## src/rtl/column_run_counter.sv

```systemverilog
`default_nettype none
// =============================================================================
// column_run_counter : run-length encodes a column-index stream into an output FIFO
// Revision 1.0
// =============================================================================
module column_run_counter #(
  parameter int IDX_W      = 32,
  parameter int CNT_W      = 5,
  parameter int TIMEOUT    = 63,
  parameter int FIFO_DEPTH = 4
) (
  input  logic             clk,
  input  logic             reset,
  input  logic             in_valid,
  output logic             in_ready,
  input  logic [IDX_W-1:0] in_col_index,
  input  logic             flush,
  output logic             out_valid,
  input  logic             out_ready,
  output logic [IDX_W-1:0] out_col_index,
  output logic [CNT_W-1:0] out_count,
  output logic             idle
);

  localparam int c_addr_w = $clog2(FIFO_DEPTH);
  localparam int c_ent_w  = IDX_W + CNT_W;

  localparam logic [CNT_W-1:0]  c_cmax       = '1;
  localparam logic [CNT_W-1:0]  c_cnt_one    = {{(CNT_W-1){1'b0}}, 1'b1};
  localparam logic [15:0]       c_timeout    = 16'(TIMEOUT);
  localparam logic [15:0]       c_timeout_m1 = 16'(TIMEOUT - 1);
  localparam logic [15:0]       c_timer_one  = 16'd1;
  localparam logic [c_addr_w:0] c_ptr_one    = {{c_addr_w{1'b0}}, 1'b1};

  localparam logic [0:0] c_st_idle = 1'b0;
  localparam logic [0:0] c_st_open = 1'b1;

  logic [0:0]       r_state;
  logic [0:0]       w_state_nxt;
  logic [IDX_W-1:0] r_cur_idx;
  logic [IDX_W-1:0] w_idx_nxt;
  logic [CNT_W-1:0] r_cur_cnt;
  logic [CNT_W-1:0] w_cnt_nxt;
  logic [15:0]      r_timer;
  logic [15:0]      w_timer_nxt;

  logic             w_emit;
  logic [IDX_W-1:0] w_emit_idx;
  logic [CNT_W-1:0] w_emit_cnt;

  logic [c_ent_w-1:0] r_mem [FIFO_DEPTH];
  logic [c_addr_w:0]  r_wr_ptr;
  logic [c_addr_w:0]  r_rd_ptr;
  logic               w_full;
  logic               w_empty;
  logic               w_accept;
  logic               w_pop;

  // Extra pointer MSB distinguishes full from empty when the addresses match.
  assign w_empty  = (r_wr_ptr == r_rd_ptr);
  assign w_full   = (r_wr_ptr[c_addr_w] != r_rd_ptr[c_addr_w]) &&
                    (r_wr_ptr[c_addr_w-1:0] == r_rd_ptr[c_addr_w-1:0]);
  assign w_accept = in_valid && !w_full;
  assign w_pop    = !w_empty && out_ready;

  always_ff @(posedge clk) begin
    if (reset) begin
      r_state <= c_st_idle;
    end else begin
      r_state <= w_state_nxt;
    end
  end

  always_comb begin
    w_state_nxt = r_state;
    w_idx_nxt   = r_cur_idx;
    w_cnt_nxt   = r_cur_cnt;
    w_timer_nxt = r_timer;
    w_emit      = 1'b0;
    w_emit_idx  = r_cur_idx;
    w_emit_cnt  = r_cur_cnt;
    case (r_state)
      c_st_idle: begin
        if (w_accept) begin
          w_state_nxt = c_st_open;
          w_idx_nxt   = in_col_index;
          w_cnt_nxt   = c_cnt_one;
          w_timer_nxt = '0;
        end
      end
      c_st_open: begin
        if (w_accept) begin
          w_timer_nxt = '0;
          if ((in_col_index == r_cur_idx) && (r_cur_cnt != c_cmax)) begin
            w_cnt_nxt = r_cur_cnt + c_cnt_one;
            if (flush) begin
              w_emit      = 1'b1;
              w_emit_cnt  = r_cur_cnt + c_cnt_one;
              w_state_nxt = c_st_idle;
              w_cnt_nxt   = '0;
            end
          end else begin
            // Index change or saturated count closes the run; flush cannot close the new one.
            w_emit    = 1'b1;
            w_idx_nxt = in_col_index;
            w_cnt_nxt = c_cnt_one;
          end
        end else if ((flush || (r_timer >= c_timeout_m1)) && !w_full) begin
          w_emit      = 1'b1;
          w_state_nxt = c_st_idle;
          w_cnt_nxt   = '0;
          w_timer_nxt = '0;
        end else if (r_timer != c_timeout) begin
          w_timer_nxt = r_timer + c_timer_one;
        end
      end
      default: w_state_nxt = c_st_idle;
    endcase
  end

  always_comb begin
    in_ready      = !w_full;
    out_valid     = !w_empty;
    idle          = (r_state == c_st_idle) && w_empty;
    out_col_index = '0;
    out_count     = '0;
    if (!w_empty) begin
      {out_col_index, out_count} = r_mem[r_rd_ptr[c_addr_w-1:0]];
    end
  end

  always_ff @(posedge clk) begin
    if (reset) begin
      r_cur_idx <= '0;
      r_cur_cnt <= '0;
      r_timer   <= '0;
      r_wr_ptr  <= '0;
      r_rd_ptr  <= '0;
    end else begin
      r_cur_idx <= w_idx_nxt;
      r_cur_cnt <= w_cnt_nxt;
      r_timer   <= w_timer_nxt;
      if (w_emit) begin
        r_wr_ptr <= r_wr_ptr + c_ptr_one;
      end
      if (w_pop) begin
        r_rd_ptr <= r_rd_ptr + c_ptr_one;
      end
    end
  end

  // Storage needs no reset: the read mux hides stale entries while empty.
  always_ff @(posedge clk) begin
    if (w_emit) begin
      r_mem[r_wr_ptr[c_addr_w-1:0]] <= {w_emit_idx, w_emit_cnt};
    end
  end

endmodule
`default_nettype wire

```

## config.mk

```make
export PLATFORM = asap7
export DESIGN_NAME = column_run_counter
export DESIGN_NICKNAME = d
export VERILOG_FILES = /design/src/rtl/column_run_counter.sv
export SDC_FILE = /design/constraint.sdc
export NUM_CORES = 1
export LEC_CHECK = 0
export ABC_AREA = 1
export ABC_CLOCK_PERIOD_IN_PS = 301
export CORE_ASPECT_RATIO = 1.4
export CORE_MARGIN = 1.5
export CORE_UTILIZATION = 50
export CORNER = BC
export CTS_CLUSTER_SIZE = 16
export DETAILED_ROUTE_END_ITERATION = 16
export DONT_BUFFER_PORTS = 1
export PLACE_DENSITY_LB_ADDON = 0.12
export REMOVE_ABC_BUFFERS = 1
export SLEW_MARGIN = 20
export SYNTH_ARGS = -nofsm -noshare
export SYNTH_HDL_FRONTEND = slang
export SYNTH_SLANG_ARGS = --single-unit
```

## constraint.sdc

```tcl
# times in ps, capacitances in fF
create_clock -name clk -period 301 [get_ports clk]
set_input_delay 60.2 -clock clk [delete_from_list [all_inputs] [get_ports clk]]
set_output_delay 60.2 -clock clk [all_outputs]
set_load 1 [all_outputs]
```

==> results of run 1 <==
-- cells in the final DEF (no fill, tap or decap), drive strengths merged, types with 3 or more instances in the layout --
cell / count
NAND2: 205
XOR2: 41
AOI21: 28
DFFHQN: 210
INV: 194
OA21: 201
AO21: 40
AND4: 3
BUF: 127
NOR2: 128
AND3: 11
XNOR2: 13
OR4: 6
AND2: 21
OAI21: 156
NAND3: 7
-- state kept, by name, indices dropped and copies added (netlist names), named ones only --
register and flops:
r_cur_cnt 5, r_rd_ptr 3, r_mem 148, r_wr_ptr 3, r_state 1, r_cur_idx 32
r_timer 16
-- logic make-up after synthesis --
kind of cell,after synthesis,synth area share [%]
xor+xnor,54,5.12
flops,210,36.1
buf+inv,302,10.8
compound gates,426,26.9
simple gates,384,21.0
-- metal layers --
metal | share of wire (%) | global-route usage (%) | vias to the layer above
M4 | 6.2 | 1.53 | 63
M7 | 0 | 0 | -
M6 | 0 | 0 | 0
M3 | 52 | 18.8 | 332
M2 | 39 | 18.9 | 5747
M1 | - | - | 4328
M5 | 2.4 | 1.63 | 0
-- what timing repair did --
action                                 CTS  global route
resized for setup                        1             1
setup endpoints to repair               30            30
gates cloned                             0             0
setup buffers                            0             1
endpoints found under the hold margin   31             3
hold buffers                            32             3
-- area by class of cell --
class,count,area (um2),area share (%)
Clock buffer,18,5.09,2.82
Timing Repair Buffer,109,10.4,5.78
Tap cell,160,4.67,2.59
Multi-Input combinational cell,864,90.1,49.9
Inverter,194,8.54,4.73
Sequential cell,210,61.3,33.9
Clock inverter,1,0.379,0.210
-- where the power goes --
part           total (W)  switching [W]  internal (W)
Combinational   0.000882       0.000481      0.000401
Sequential       0.00135      0.0000480       0.00131
Clock           0.000872       0.000394      0.000478
-- worst paths after layout --
| path | to | slack, ps | depth (start not counted) |
|---|---|---|---|
| hold / removal | r_timer[0]$_SDFFE_PP0P_ | 10 | 2 |
| setup / recovery | out_col_index[26] | 5 | 4 |
| hold reg to reg | r_mem[1][3]$_DFFE_PP_ | 43 | 3 |
| setup reg to reg | r_mem[3][33]$_DFFE_PP_ | 17 | 10 |
-- worst max-delay path, cell delays in order (launching register included) --
cell and delay (ps):
DFFHQNx2 45, BUFx6f 30, OA21x2 36, OA21x2 13, OA21x2 18
-- through the flow --
| stage | total power, W | instances | cell area, um2 | setup TNS (ps) | hold WS, ps |
|---|---|---|---|---|---|
| floorplan | 0.00215 | 1268 | 160 | -26793 | 41.9 |
| global placement | 0.00225 | 1501 | 172 | 0 | 42.7 |
| detailed placement | 0.00226 | 1501 | 172 | 0 | 43.1 |
| CTS | 0.00313 | 1552 | 180 | 0 | 0.117 |
| global route | 0.00320 | 1556 | 180 | 0 | 6.66 |
| finish | 0.00311 | 1556 | 180 | 0 | 10.5 |
==> results.txt, run 1 <==
----------------------------------------------------
[Floorplanning]
  DIE AREA ... ~460 um2
  Initial Utilization ... between 50 and 60%
  Cell Rows ... 80
  Horizontal die dimension ... around 19 um
  Ports ... 77
  Std-Cell Core Area ... 335 um2
  DIE HEIGHT ... 24.8 um

[Clock network]
  Register clock-pin slew on the reported worst setup and hold paths ... about 11 ps
  Number of clock sinks ... 210
  Root buffer cell ... BUFx8
  Insertion delay of the later-clocked pin in the worst-skew pair ... 64 ps
  Max clock buf depth ... 3
  Clock tree from TritonCTS ... built
  Inserted Clock Buffers ... 17
  Maximum level of the CTS H-tree ... 1

[Synth]
  Synthesis-stage register bit count ... 210
  Share of flip-flops with an asynchronous set or reset after synthesis ... 0%
  Post-synth top cells ... DFFHQNx1, OA21x2, INVx1
  Share of the yosys chip area belonging to registers ... between 30 and 40%
  Combined area of all synthesized cells ... approximately 170 um2
  Most used standard cell by instance count after synthesis ... DFFHQNx1
  Area share of the leading cell type in the synthesized netlist ... 36.1%
  Post-synthesis instance total ... about 1.4k
  Average size of a mapped cell ... 0.123 um2
  Synth Warn # ... 1
  Main synth FF type ... DFFHQNx1
  Top cells by area in the synthesized netlist ... DFFHQNx1, OA21x2, OAI21x1
  Count of different cell masters after synthesis ... 26
  Largest area contributor in the netlist ... DFFHQNx1

[Route]
  Total detailed-routing wirelength ... 3250 um
  Wire length per cell after detailed routing ... ~2.1 um
  Number of design-rule violations left by the first detailed-router iteration ... between 100 and 150
  Antenna violation net count after detailed routing ... 0
  Detailed Routing Iterations Pass 1 ... 3
  Total number of vias ... ~10k
  DR DRC count ... 0
  Detail Route M3 WL ... about 1700 um
  M4 layer wire length in the routed design ... 200 um
  Routed vias/inst ... approximately 6.7
  M2 routed wirelength after detailed routing ... about 1300 um

[Min path]
  Min-delay src ... reset
  Worst Hold Class ... in -> reg

[Layout]
  Layout cell share with drive strength beyond 1 ... roughly 31%
  Diode insertion count for antenna repair ... 0
  Util after Layout ... about 54%
  Filler cells ... about 1.8k
  Number of nets at the end of the flow ... roughly 1.4k
  Area added between synthesis and finish ... 6.47%

[Placed design]
  Post-place setup slack ... approximately 4.5 ps
  # port buffers ... 0
  Global placement routability congestion ... between 0.5 and 0.6
  HPWL after DPL ... 2230 um

[Timing]
  Highest attainable clock frequency ... roughly 3.4 GHz
  Minimum setup slack in the final design ... between 5 and 6 ps
  RSZ-0062 raised after global routing ... false
  Shortest clock period the worst path allows after layout ... ~300 ps
  Count of pins over their slew limit ... 0
  Max Clock Skew ... 6.11 ps
  Tightest Pin Transition ... about 120 ps
  Final Hold Fails ... 0
  Max-slew headroom at the worst pin ... between 60% and 70%
  Final worst path period share ... ~98%
  Setup violators final ... 0

[Global routing]
  Overall track demand over capacity in global routing ... under 10%
  Global-route wire length before repair ... 5080 um
  Final global-route overflow total ... 0
  Number of global-route vias before repair ... approximately 10k
  Largest net degree at the start of global routing ... 75

[Power and ir drop]
  Power per standard cell area ... 17200 mW/mm2
  Leakage power figure ... 120 nW
  IR drop worst, VDD ... between 8 and 9 mV

[Setup path]
  Type of destination of the critical path ... output pin
  Worst R2R Start ... r_timer[5]$_SDFFE_PP0P_
  Type of element launching the critical path ... flip-flop
  Classification of the worst setup path ... reg -> out
  Biggest fanout along the worst timing path ... 74
  Required time at the worst-slack endpoint ... around 240 ps
  Data arrival time of the critical path ... roughly 240 ps

[Flow run]
  MaxCap Viol Count ... 0

[Outcome]
  Status ... completed

----------------------------------------------------
Note: power is estimated with default switching activity, not from simulation.
==> inputs of run 2 (changes only) <==
ABC_CLOCK_PERIOD_IN_PS = 280   (was 301)
clock period = 280 ps   (was 301 ps; I/O delays follow)
==> run 2 against run 1 <==
Global-route usage about the same. Via count up 1.3%. Sequential power up 8%. Setup slack worse by 4.6 ps. First-iteration DRC count up 13%. Flip-flop and latch count unchanged. Register-to-register slack worse by 11 ps. Combinational power up 15%. Critical path type unchanged. Largest cell class unchanged. Largest power group unchanged. Highest routed layer unchanged.
==> results.txt, run 2 (same netlist as run 1, synthesis figures left out) <==
----------------------------------------------------
[Placed design]
  # port buffers ... 0 (unchanged)
  Post-detailed-placement cell area ... 172 um2 (about the same)
  HPWL after DPL ... 2170 um (was 2230 um)
  Dpl cells ... 1502 (was 1501)
  Global placement routability congestion ... 0.541 (about the same)

[Timing]
  Final worst path period share ... between 90 and 100%
  Setup Total Neg Slack ... 0 ps (unchanged)
  Setup violators final ... 0 (unchanged)
  RSZ-0062 raised after global routing ... true (was false)
  Max-slew headroom at the worst pin ... 73.2% (was 61.7%)
  Highest attainable clock frequency ... between 3 and 4 GHz
  Shortest clock period the worst path allows after layout ... roughly 280 ps
  Tightest Pin Transition ... 85.8 ps (was 123 ps)
  Max Clock Skew ... 5.70 ps (was 6.11 ps)
  Final Hold Fails ... 0 (unchanged)
  Count of pins over their slew limit ... 0 (unchanged)
  Final worst hold slack ... 5.75 ps (was 10.5 ps)

[Floorplanning]
  Initial Utilization ... 50.6% (unchanged)
  Std-Cell Core Area ... 335 um2 (unchanged)
  Cell Rows ... 80 (unchanged)
  Horizontal die dimension ... 18.6 um (unchanged)
  DIE AREA ... 460 um2 (unchanged)
  Ports ... 77 (unchanged)
  DIE HEIGHT ... 24.8 um (unchanged)

[Layout]
  Diode insertion count for antenna repair ... 0 (unchanged)
  Area occupied by registers ... 61.3 um2 (about the same)
  Area added between synthesis and finish ... 8.28% (was 6.47%)
  Most common library cell in the layout ignoring fill and taps ... DFFHQNx1 (unchanged)
  Filler cells ... 1840 (was 1781)
  Highest-count cells in the layout ignoring fill and taps ... DFFHQNx1, OA21x2, INVx1 (unchanged)
  Area of the multi-input gates ... 90.5 um2 (was 90.1 um2)
  Number of nets at the end of the flow ... 1450 (was 1433)
  Flip-flop count of the largest register after layout ... 148 (unchanged)
  Post-layout instance area ... 184 um2 (was 180 um2)
  Layout cell share with drive strength beyond 1 ... 32.3% (was 30.9%)
  Util after Layout ... 54.8% (was 53.9%)
  Non-filler instance count after layout ... 1573 (was 1556)

[Setup path]
  Classification of the worst setup path ... reg -> out (unchanged)
  Type of destination of the critical path ... output pin (unchanged)
  Data arrival time of the critical path ... 223 ps (was 236 ps)
  Worst reg2reg setup slack ... 5 ps (was 17 ps)
  Biggest fanout along the worst timing path ... 74 (unchanged)
  Worst R2R Start ... r_rd_ptr[1]$_SDFFE_PP0P_ (was r_timer[5]$_SDFFE_PP0P_)
  Type of element launching the critical path ... flip-flop (unchanged)
  Worst setup path end ... out_col_index[28] (was out_col_index[26])
  Required time at the worst-slack endpoint ... 224 ps (was 241 ps)
  Worst flop-to-flop path endpoint ... r_mem[0][35]$_DFFE_PP_ (was r_mem[3][33]$_DFFE_PP_)
  R2r worst-path depth ... 12 (was 10)

[Flow run]
  MaxCap Viol Count ... 0 (unchanged)

[Power and ir drop]
  Switching component of the power ... 0.00101 W (was 0.000923 W)
  Internal Pwr Total ... 0.00239 W (was 0.00218 W)
  Share of total power in combinational logic ... 29.6% (was 28.4%)
  Power per standard cell area ... 18500 mW/mm2 (was 17200 mW/mm2)
  Part of the power in registers ... 42.9% (was 43.6%)
  Switching part of the total ... 29.7% (about the same)
  Share of power burned in the clock network ... 27.5% (was 28.1%)
  Leakage power figure ... 125 nW (was 120 nW)
  IR drop worst, VDD ... 8.34 mV (was 8.49 mV)

[Min path]
  Worst Hold Class ... in -> reg (unchanged)

[Route]
  Antenna violation net count after detailed routing ... 0 (unchanged)
  Total detailed-routing wirelength ... 3280 um (was 3250 um)
  DR DRC count ... 0 (unchanged)
  Total number of vias ... 10.6k (was 10.5k)
  Number of design-rule violations left by the first detailed-router iteration ... 129 (was 114)
  Wire length per cell after detailed routing ... 2.09 um (about the same)
  Routed vias/inst ... 6.74 (was 6.73)
  Detailed Routing Iterations Pass 1 ... 4 (was 3)

[Global routing]
  Number of global-route vias before repair ... 9809 (was 9745)
  Final global-route overflow total ... 0 (unchanged)
  Global-route wire length before repair ... 5060 um (was 5080 um)
  Overall track demand over capacity in global routing ... 8.48% (about the same)
  Largest net degree at the start of global routing ... 75 (unchanged)

[Clock network]
  Max clock buf depth ... 3 (unchanged)
  Inserted Clock Buffers ... 17 (unchanged)
  Register clock-pin slew on the reported worst setup and hold paths ... 11 ps (about the same)
  Number of clock sinks ... 210 (unchanged)
  Maximum level of the CTS H-tree ... 1 (unchanged)
  Insertion delay of the later-clocked pin in the worst-skew pair ... 64 ps (about the same)
  Root buffer cell ... BUFx8 (unchanged)
  Clock tree from TritonCTS ... built (unchanged)

[Outcome]
  Status ... completed (unchanged)

----------------------------------------------------
run 2: changes by cell type in the layout (fill, tap and decap cells not counted), sizes merged:
| cell | change |
|---|---|
| BUF | +17 |
run 2: repair_timing:
| item | CTS | global route |
|---|---|---|
| gates resized for setup | 25 | 14 |
| hold buffers | 33 | 1 |
| setup buffers | 8 | 5 |
| setup endpoints to repair | 37 | 61 |
| endpoints found under the hold margin | 40 | 1 |
| cloned | 4 | 1 |
| pin swaps | 3 | 6 |
run 2: critical path: stages, from the launching register on:
cell and delay [ps]:
DFFHQNx2 51, BUFx16f 27, OA21x2 30, OA21x2 13, OA21x2 18
run 2: layout make-up:
cell class	count	area share (%)
well taps	160	2.54
clock buffers	18	2.77
clock inverters	1	0.207
flip-flops and latches	210	33.4
inverters	194	4.68
repair buffers	126	7.10
multi-input cells	864	49.3
run 2: how the worst min path moves through the flow:
stage,startpoint,to,slack [ps],cells past startpoint
2_1_floorplan,r_mem[0][3]$_DFFE_PP_,r_mem[0][3]$_DFFE_PP_,42,3
3_3_place_gp,r_cur_idx[30]$_SDFFE_PP0P_,r_mem[3][35]$_DFFE_PP_,42,1
3_5_place_dp,r_cur_idx[30]$_SDFFE_PP0P_,r_mem[3][35]$_DFFE_PP_,42,1
4_1_cts,reset,r_cur_idx[21]$_SDFFE_PP0P_,0.6,2
5_1_grt,reset,r_cur_idx[21]$_SDFFE_PP0P_,2,2
6_report,reset,r_cur_idx[21]$_SDFFE_PP0P_,6,2
run 2: metrics by stage:
step	total power (W)	worst slack [ps]
detailed placement	0.00242	-5.02
global route	0.00350	-4.28
finish	0.00340	0.513
CTS	0.00340	0.418
global placement	0.00242	1.08
floorplan	0.00232	-225
run 2: power by group through the flow:
stage	Combinational, W	Sequential [W]	Clock, W
2_1_floorplan	0.000784	0.00153	0
3_3_place_gp	0.000930	0.00149	0
3_5_place_dp	0.000933	0.00149	0
4_1_cts	0.000998	0.00146	0.000948
5_1_grt	0.00106	0.00146	0.000981
6_report	0.00101	0.00146	0.000936
run 2: layer usage:
layer / GRT usage [%] / wire (um) / share of wire [%]
M4: 1.96 / 226 / 6.9
M5: 1.52 / 75 / 2.3
M3: 18.7 / 1680 / 51
M6: 0 / 0 / 0
M7: 0 / 0 / 0
M2: 18.7 / 1300 / 40
==> inputs of run 3 (changes only) <==
CORE_UTILIZATION = 29   (was 50)
SETUP_SLACK_MARGIN = 40.0   (was default)
==> run 3 against run 2 <==
The run now ends with negative setup slack unresolved. Power increased by 8.8%. Sequential power about the same. Clock skew increased by 0.95 ps. Register-to-register slack better by 16 ps. Utilization is 17 points lower. Fmax shrank 0.29%. Combinational power up 25%. First-iteration DRC count shrank 30%. Flip-flop and latch count unchanged. Critical path depth stayed put. Sequential share of layout area down 5.1 points. Critical path type unchanged. Critical endpoint is now out_col_index[3]. Largest power group unchanged.
==> results.txt, run 3 (same netlist as run 1, synthesis figures left out) <==
----------------------------------------------------
[Outcome]
  Status ... finished, violations left (was completed)
  Violations in the final reports ... negative setup slack

[Route]
  Detailed Routing Iterations Pass 1 ... 4 (unchanged)
  Total number of vias ... 11.5k (was 10.6k)
  Detail Route M3 WL ... 2360 um (was 1680 um)
  Antenna violation net count after detailed routing ... 0 (unchanged)
  M4 layer wire length in the routed design ... 268 um (was 226 um)
  Routed vias/inst ... 6.61 (was 6.74)
  M2 routed wirelength after detailed routing ... 1820 um (was 1300 um)
  Number of design-rule violations left by the first detailed-router iteration ... 90 (was 129)
  Wire length per cell after detailed routing ... 2.62 um (was 2.09 um)
  Total detailed-routing wirelength ... 4570 um (was 3280 um)
  DR DRC count ... 0 (unchanged)

[Timing]
  Setup Total Neg Slack ... -0.500 ps (was 0 ps)
  Final worst hold slack ... 3.87 ps (was 5.75 ps)
  Max Clock Skew ... 6.65 ps (was 5.70 ps)
  Highest attainable clock frequency ... 3.57 GHz (was 3.58 GHz)
  Minimum setup slack in the final design ... -0.313 ps (was 0.513 ps)
  Max-slew headroom at the worst pin ... 77.2% (was 73.2%)
  Tightest Pin Transition ... 73.0 ps (was 85.8 ps)
  Shortest clock period the worst path allows after layout ... 280 ps (was 279 ps)
  Final Hold Fails ... 0 (unchanged)
  Setup violators final ... 2 (was 0)
  Final worst path period share ... 100% (was 99.8%)
  RSZ-0062 raised after global routing ... true (unchanged)
  Count of pins over their slew limit ... 0 (unchanged)

[Floorplanning]
  Ports ... 77 (unchanged)
  Cell Rows ... 105 (was 80)
  Initial Utilization ... 29.3% (was 50.6%)
  Horizontal die dimension ... 23.4 um (was 18.6 um)
  DIE AREA ... 741 um2 (was 460 um2)
  Std-Cell Core Area ... 579 um2 (was 335 um2)
  DIE HEIGHT ... 31.6 um (was 24.8 um)

[Global routing]
  Overall track demand over capacity in global routing ... 7.29% (was 8.48%)
  Number of global-route vias before repair ... 10.6k (was 9809)
  Largest net degree at the start of global routing ... 40 (was 75)
  Global-route wire length before repair ... 6620 um (was 5060 um)
  Final global-route overflow total ... 0 (unchanged)

[Placed design]
  # port buffers ... 0 (unchanged)
  Global placement routability congestion ... 0.538 (was 0.541)
  Dpl cells ... 1562 (was 1502)
  Post-place setup slack ... 0.918 ps (was -5.02 ps)
  HPWL after DPL ... 2560 um (was 2170 um)

[Setup path]
  Ordered list of cells on the worst path ... BUFx6f, OA21x2, OA21x2, OA21x2 (was BUFx16f, OA21x2, OA21x2, OA21x2)
  Type of destination of the critical path ... output pin (unchanged)
  Buffer and inverter count on the worst path ... 1 (unchanged)
  R2r worst-path depth ... 15 (was 12)
  Stage delay of the slowest cell on the critical path ... 54 ps (was 51 ps)
  Largest delay contributor family on the critical path ... compound AO/OA/AOI/OAI gates (unchanged)
  Cell with the biggest individual delay on the critical path ... DFFHQNx2 (unchanged)
  Type of element launching the critical path ... flip-flop (unchanged)
  Biggest fanout along the worst timing path ... 30 (was 74)
  Required time at the worst-slack endpoint ... 224 ps (about the same)
  Critical Path Most Common Cell ... OA21x2 (unchanged)
  Count of cell instances traversed by the critical path ... 4 (unchanged)
  Data arrival time of the critical path ... 224 ps (was 223 ps)
  Classification of the worst setup path ... reg -> out (unchanged)

[Clock network]
  Clock tree from TritonCTS ... built (unchanged)
  Register clock-pin slew on the reported worst setup and hold paths ... 11 ps (about the same)
  Number of clock sinks ... 210 (unchanged)
  Max clock buf depth ... 3 (unchanged)
  Maximum level of the CTS H-tree ... 1 (unchanged)
  Inserted Clock Buffers ... 17 (unchanged)
  Insertion delay of the later-clocked pin in the worst-skew pair ... 67 ps (was 64 ps)
  Root buffer cell ... BUFx8 (unchanged)

[Layout]
  Area added between synthesis and finish ... 27.9% (was 8.28%)
  Most common library cell in the layout ignoring fill and taps ... DFFHQNx1 (unchanged)
  Diode insertion count for antenna repair ... 0 (unchanged)
  Number of nets at the end of the flow ... 1566 (was 1450)
  Layout cell share with drive strength beyond 1 ... 48.7% (was 32.3%)
  Non-filler instance count after layout ... 1741 (was 1573)
  Highest-count cells in the layout ignoring fill and taps ... DFFHQNx1, OA21x2, INVx1 (unchanged)
  Flip-flop count of the largest register after layout ... 148 (unchanged)

[Flow run]
  MaxCap Viol Count ... 0 (unchanged)

[Min path]
  Worst Hold Class ... in -> reg (unchanged)
  Number of instances on the worst hold path ... 3 (was 2)

[Power and ir drop]
  IR drop worst, VDD ... 5.96 mV (was 8.34 mV)
  Leakage power figure ... 174 nW (was 125 nW)
  Power per standard cell area ... 17100 mW/mm2 (was 18500 mW/mm2)

----------------------------------------------------
-- run 3: cell count changes in the layout (fill, tap and decap cells not counted), sizes merged --
cell,before,now
NAND2,205,206
BUF,144,260
INV,194,195
-- run 3: worst paths after layout --
path / startpoint / end / slack, ps
worst max-delay path: flip-flop / out_col_index[3] / -0.3
worst min-delay path: in_col_index[20] / r_cur_idx[20]$_SDFFE_PP0P_ / 4
worst max register to register: r_cur_idx[13]$_SDFFE_PP0P_ / r_cur_idx[19]$_SDFFE_PP0P_ / 22
worst min register to register: r_mem[2][3]$_DFFE_PP_ / r_mem[2][3]$_DFFE_PP_ / 43
-- run 3: final cells by class --
cell class              count  area, um2
fillers                  2743        362
multi-input cells         865        100
flip-flops and latches    210       61.3
repair buffers            241       34.6
inverters                 194       8.79
well taps                 210       6.12
clock buffers              19       5.21
clock inverters             2      0.496
-- run 3: per-stage QoR --
step / power (W) / area (um2) / util [%]
after floorplan: 0.00232 / 160 / -
after global placement: 0.00244 / 175 / 30.2
after detailed placement: 0.00244 / 175 / 30.2
after CTS: 0.00365 / 208 / 35.9
after global routing: 0.00382 / 217 / 37.5
final: 0.00370 / 217 / 37.5
-- run 3: power by group --
group	leakage (nW)	switching [W]	internal, W	total [W]
clock network	5.45	0.000458	0.000528	0.000985
registers	34.1	0.0000532	0.00140	0.00146
logic	134	0.000647	0.000610	0.00126
-- run 3: per-layer routing --
| metal | vias to the layer above | GRT usage, % | part of all wire, % |
|---|---|---|---|
| M6 | 0 | 0 | 0 |
| M1 | 4597 | - | - |
| M3 | 347 | 15.9 | 52 |
| M5 | 0 | 1.45 | 2.7 |
| M2 | 6483 | 16.1 | 40 |
| M4 | 73 | 1.65 | 5.9 |
| M7 | - | 0 | 0 |
-- run 3: worst reg2reg max path, stage delays in order, from the launching register on --
cell,delay (ps)
DFFHQNx1,41
XOR2x2,25
NAND2x2,15
NOR2x2,13
NAND2x2,9
NOR2x1,13
NAND2x2,14
NOR2x2,10
BUFx3,15
INVx2,6
AOI21x1,11
BUFx6f,19
BUFx6f,16
BUFx12f,16
AO21x1,18
NOR2x1,7
-- run 3: what timing repair did --
item | in CTS | in global routing
hold buffers | 45 | 1
pin swaps | 87 | 89
gates resized for setup | 314 | 106
setup endpoints to repair | 232 | 241
endpoints found under the hold margin | 40 | 1
cloned | 44 | 3
setup buffers | 45 | 20
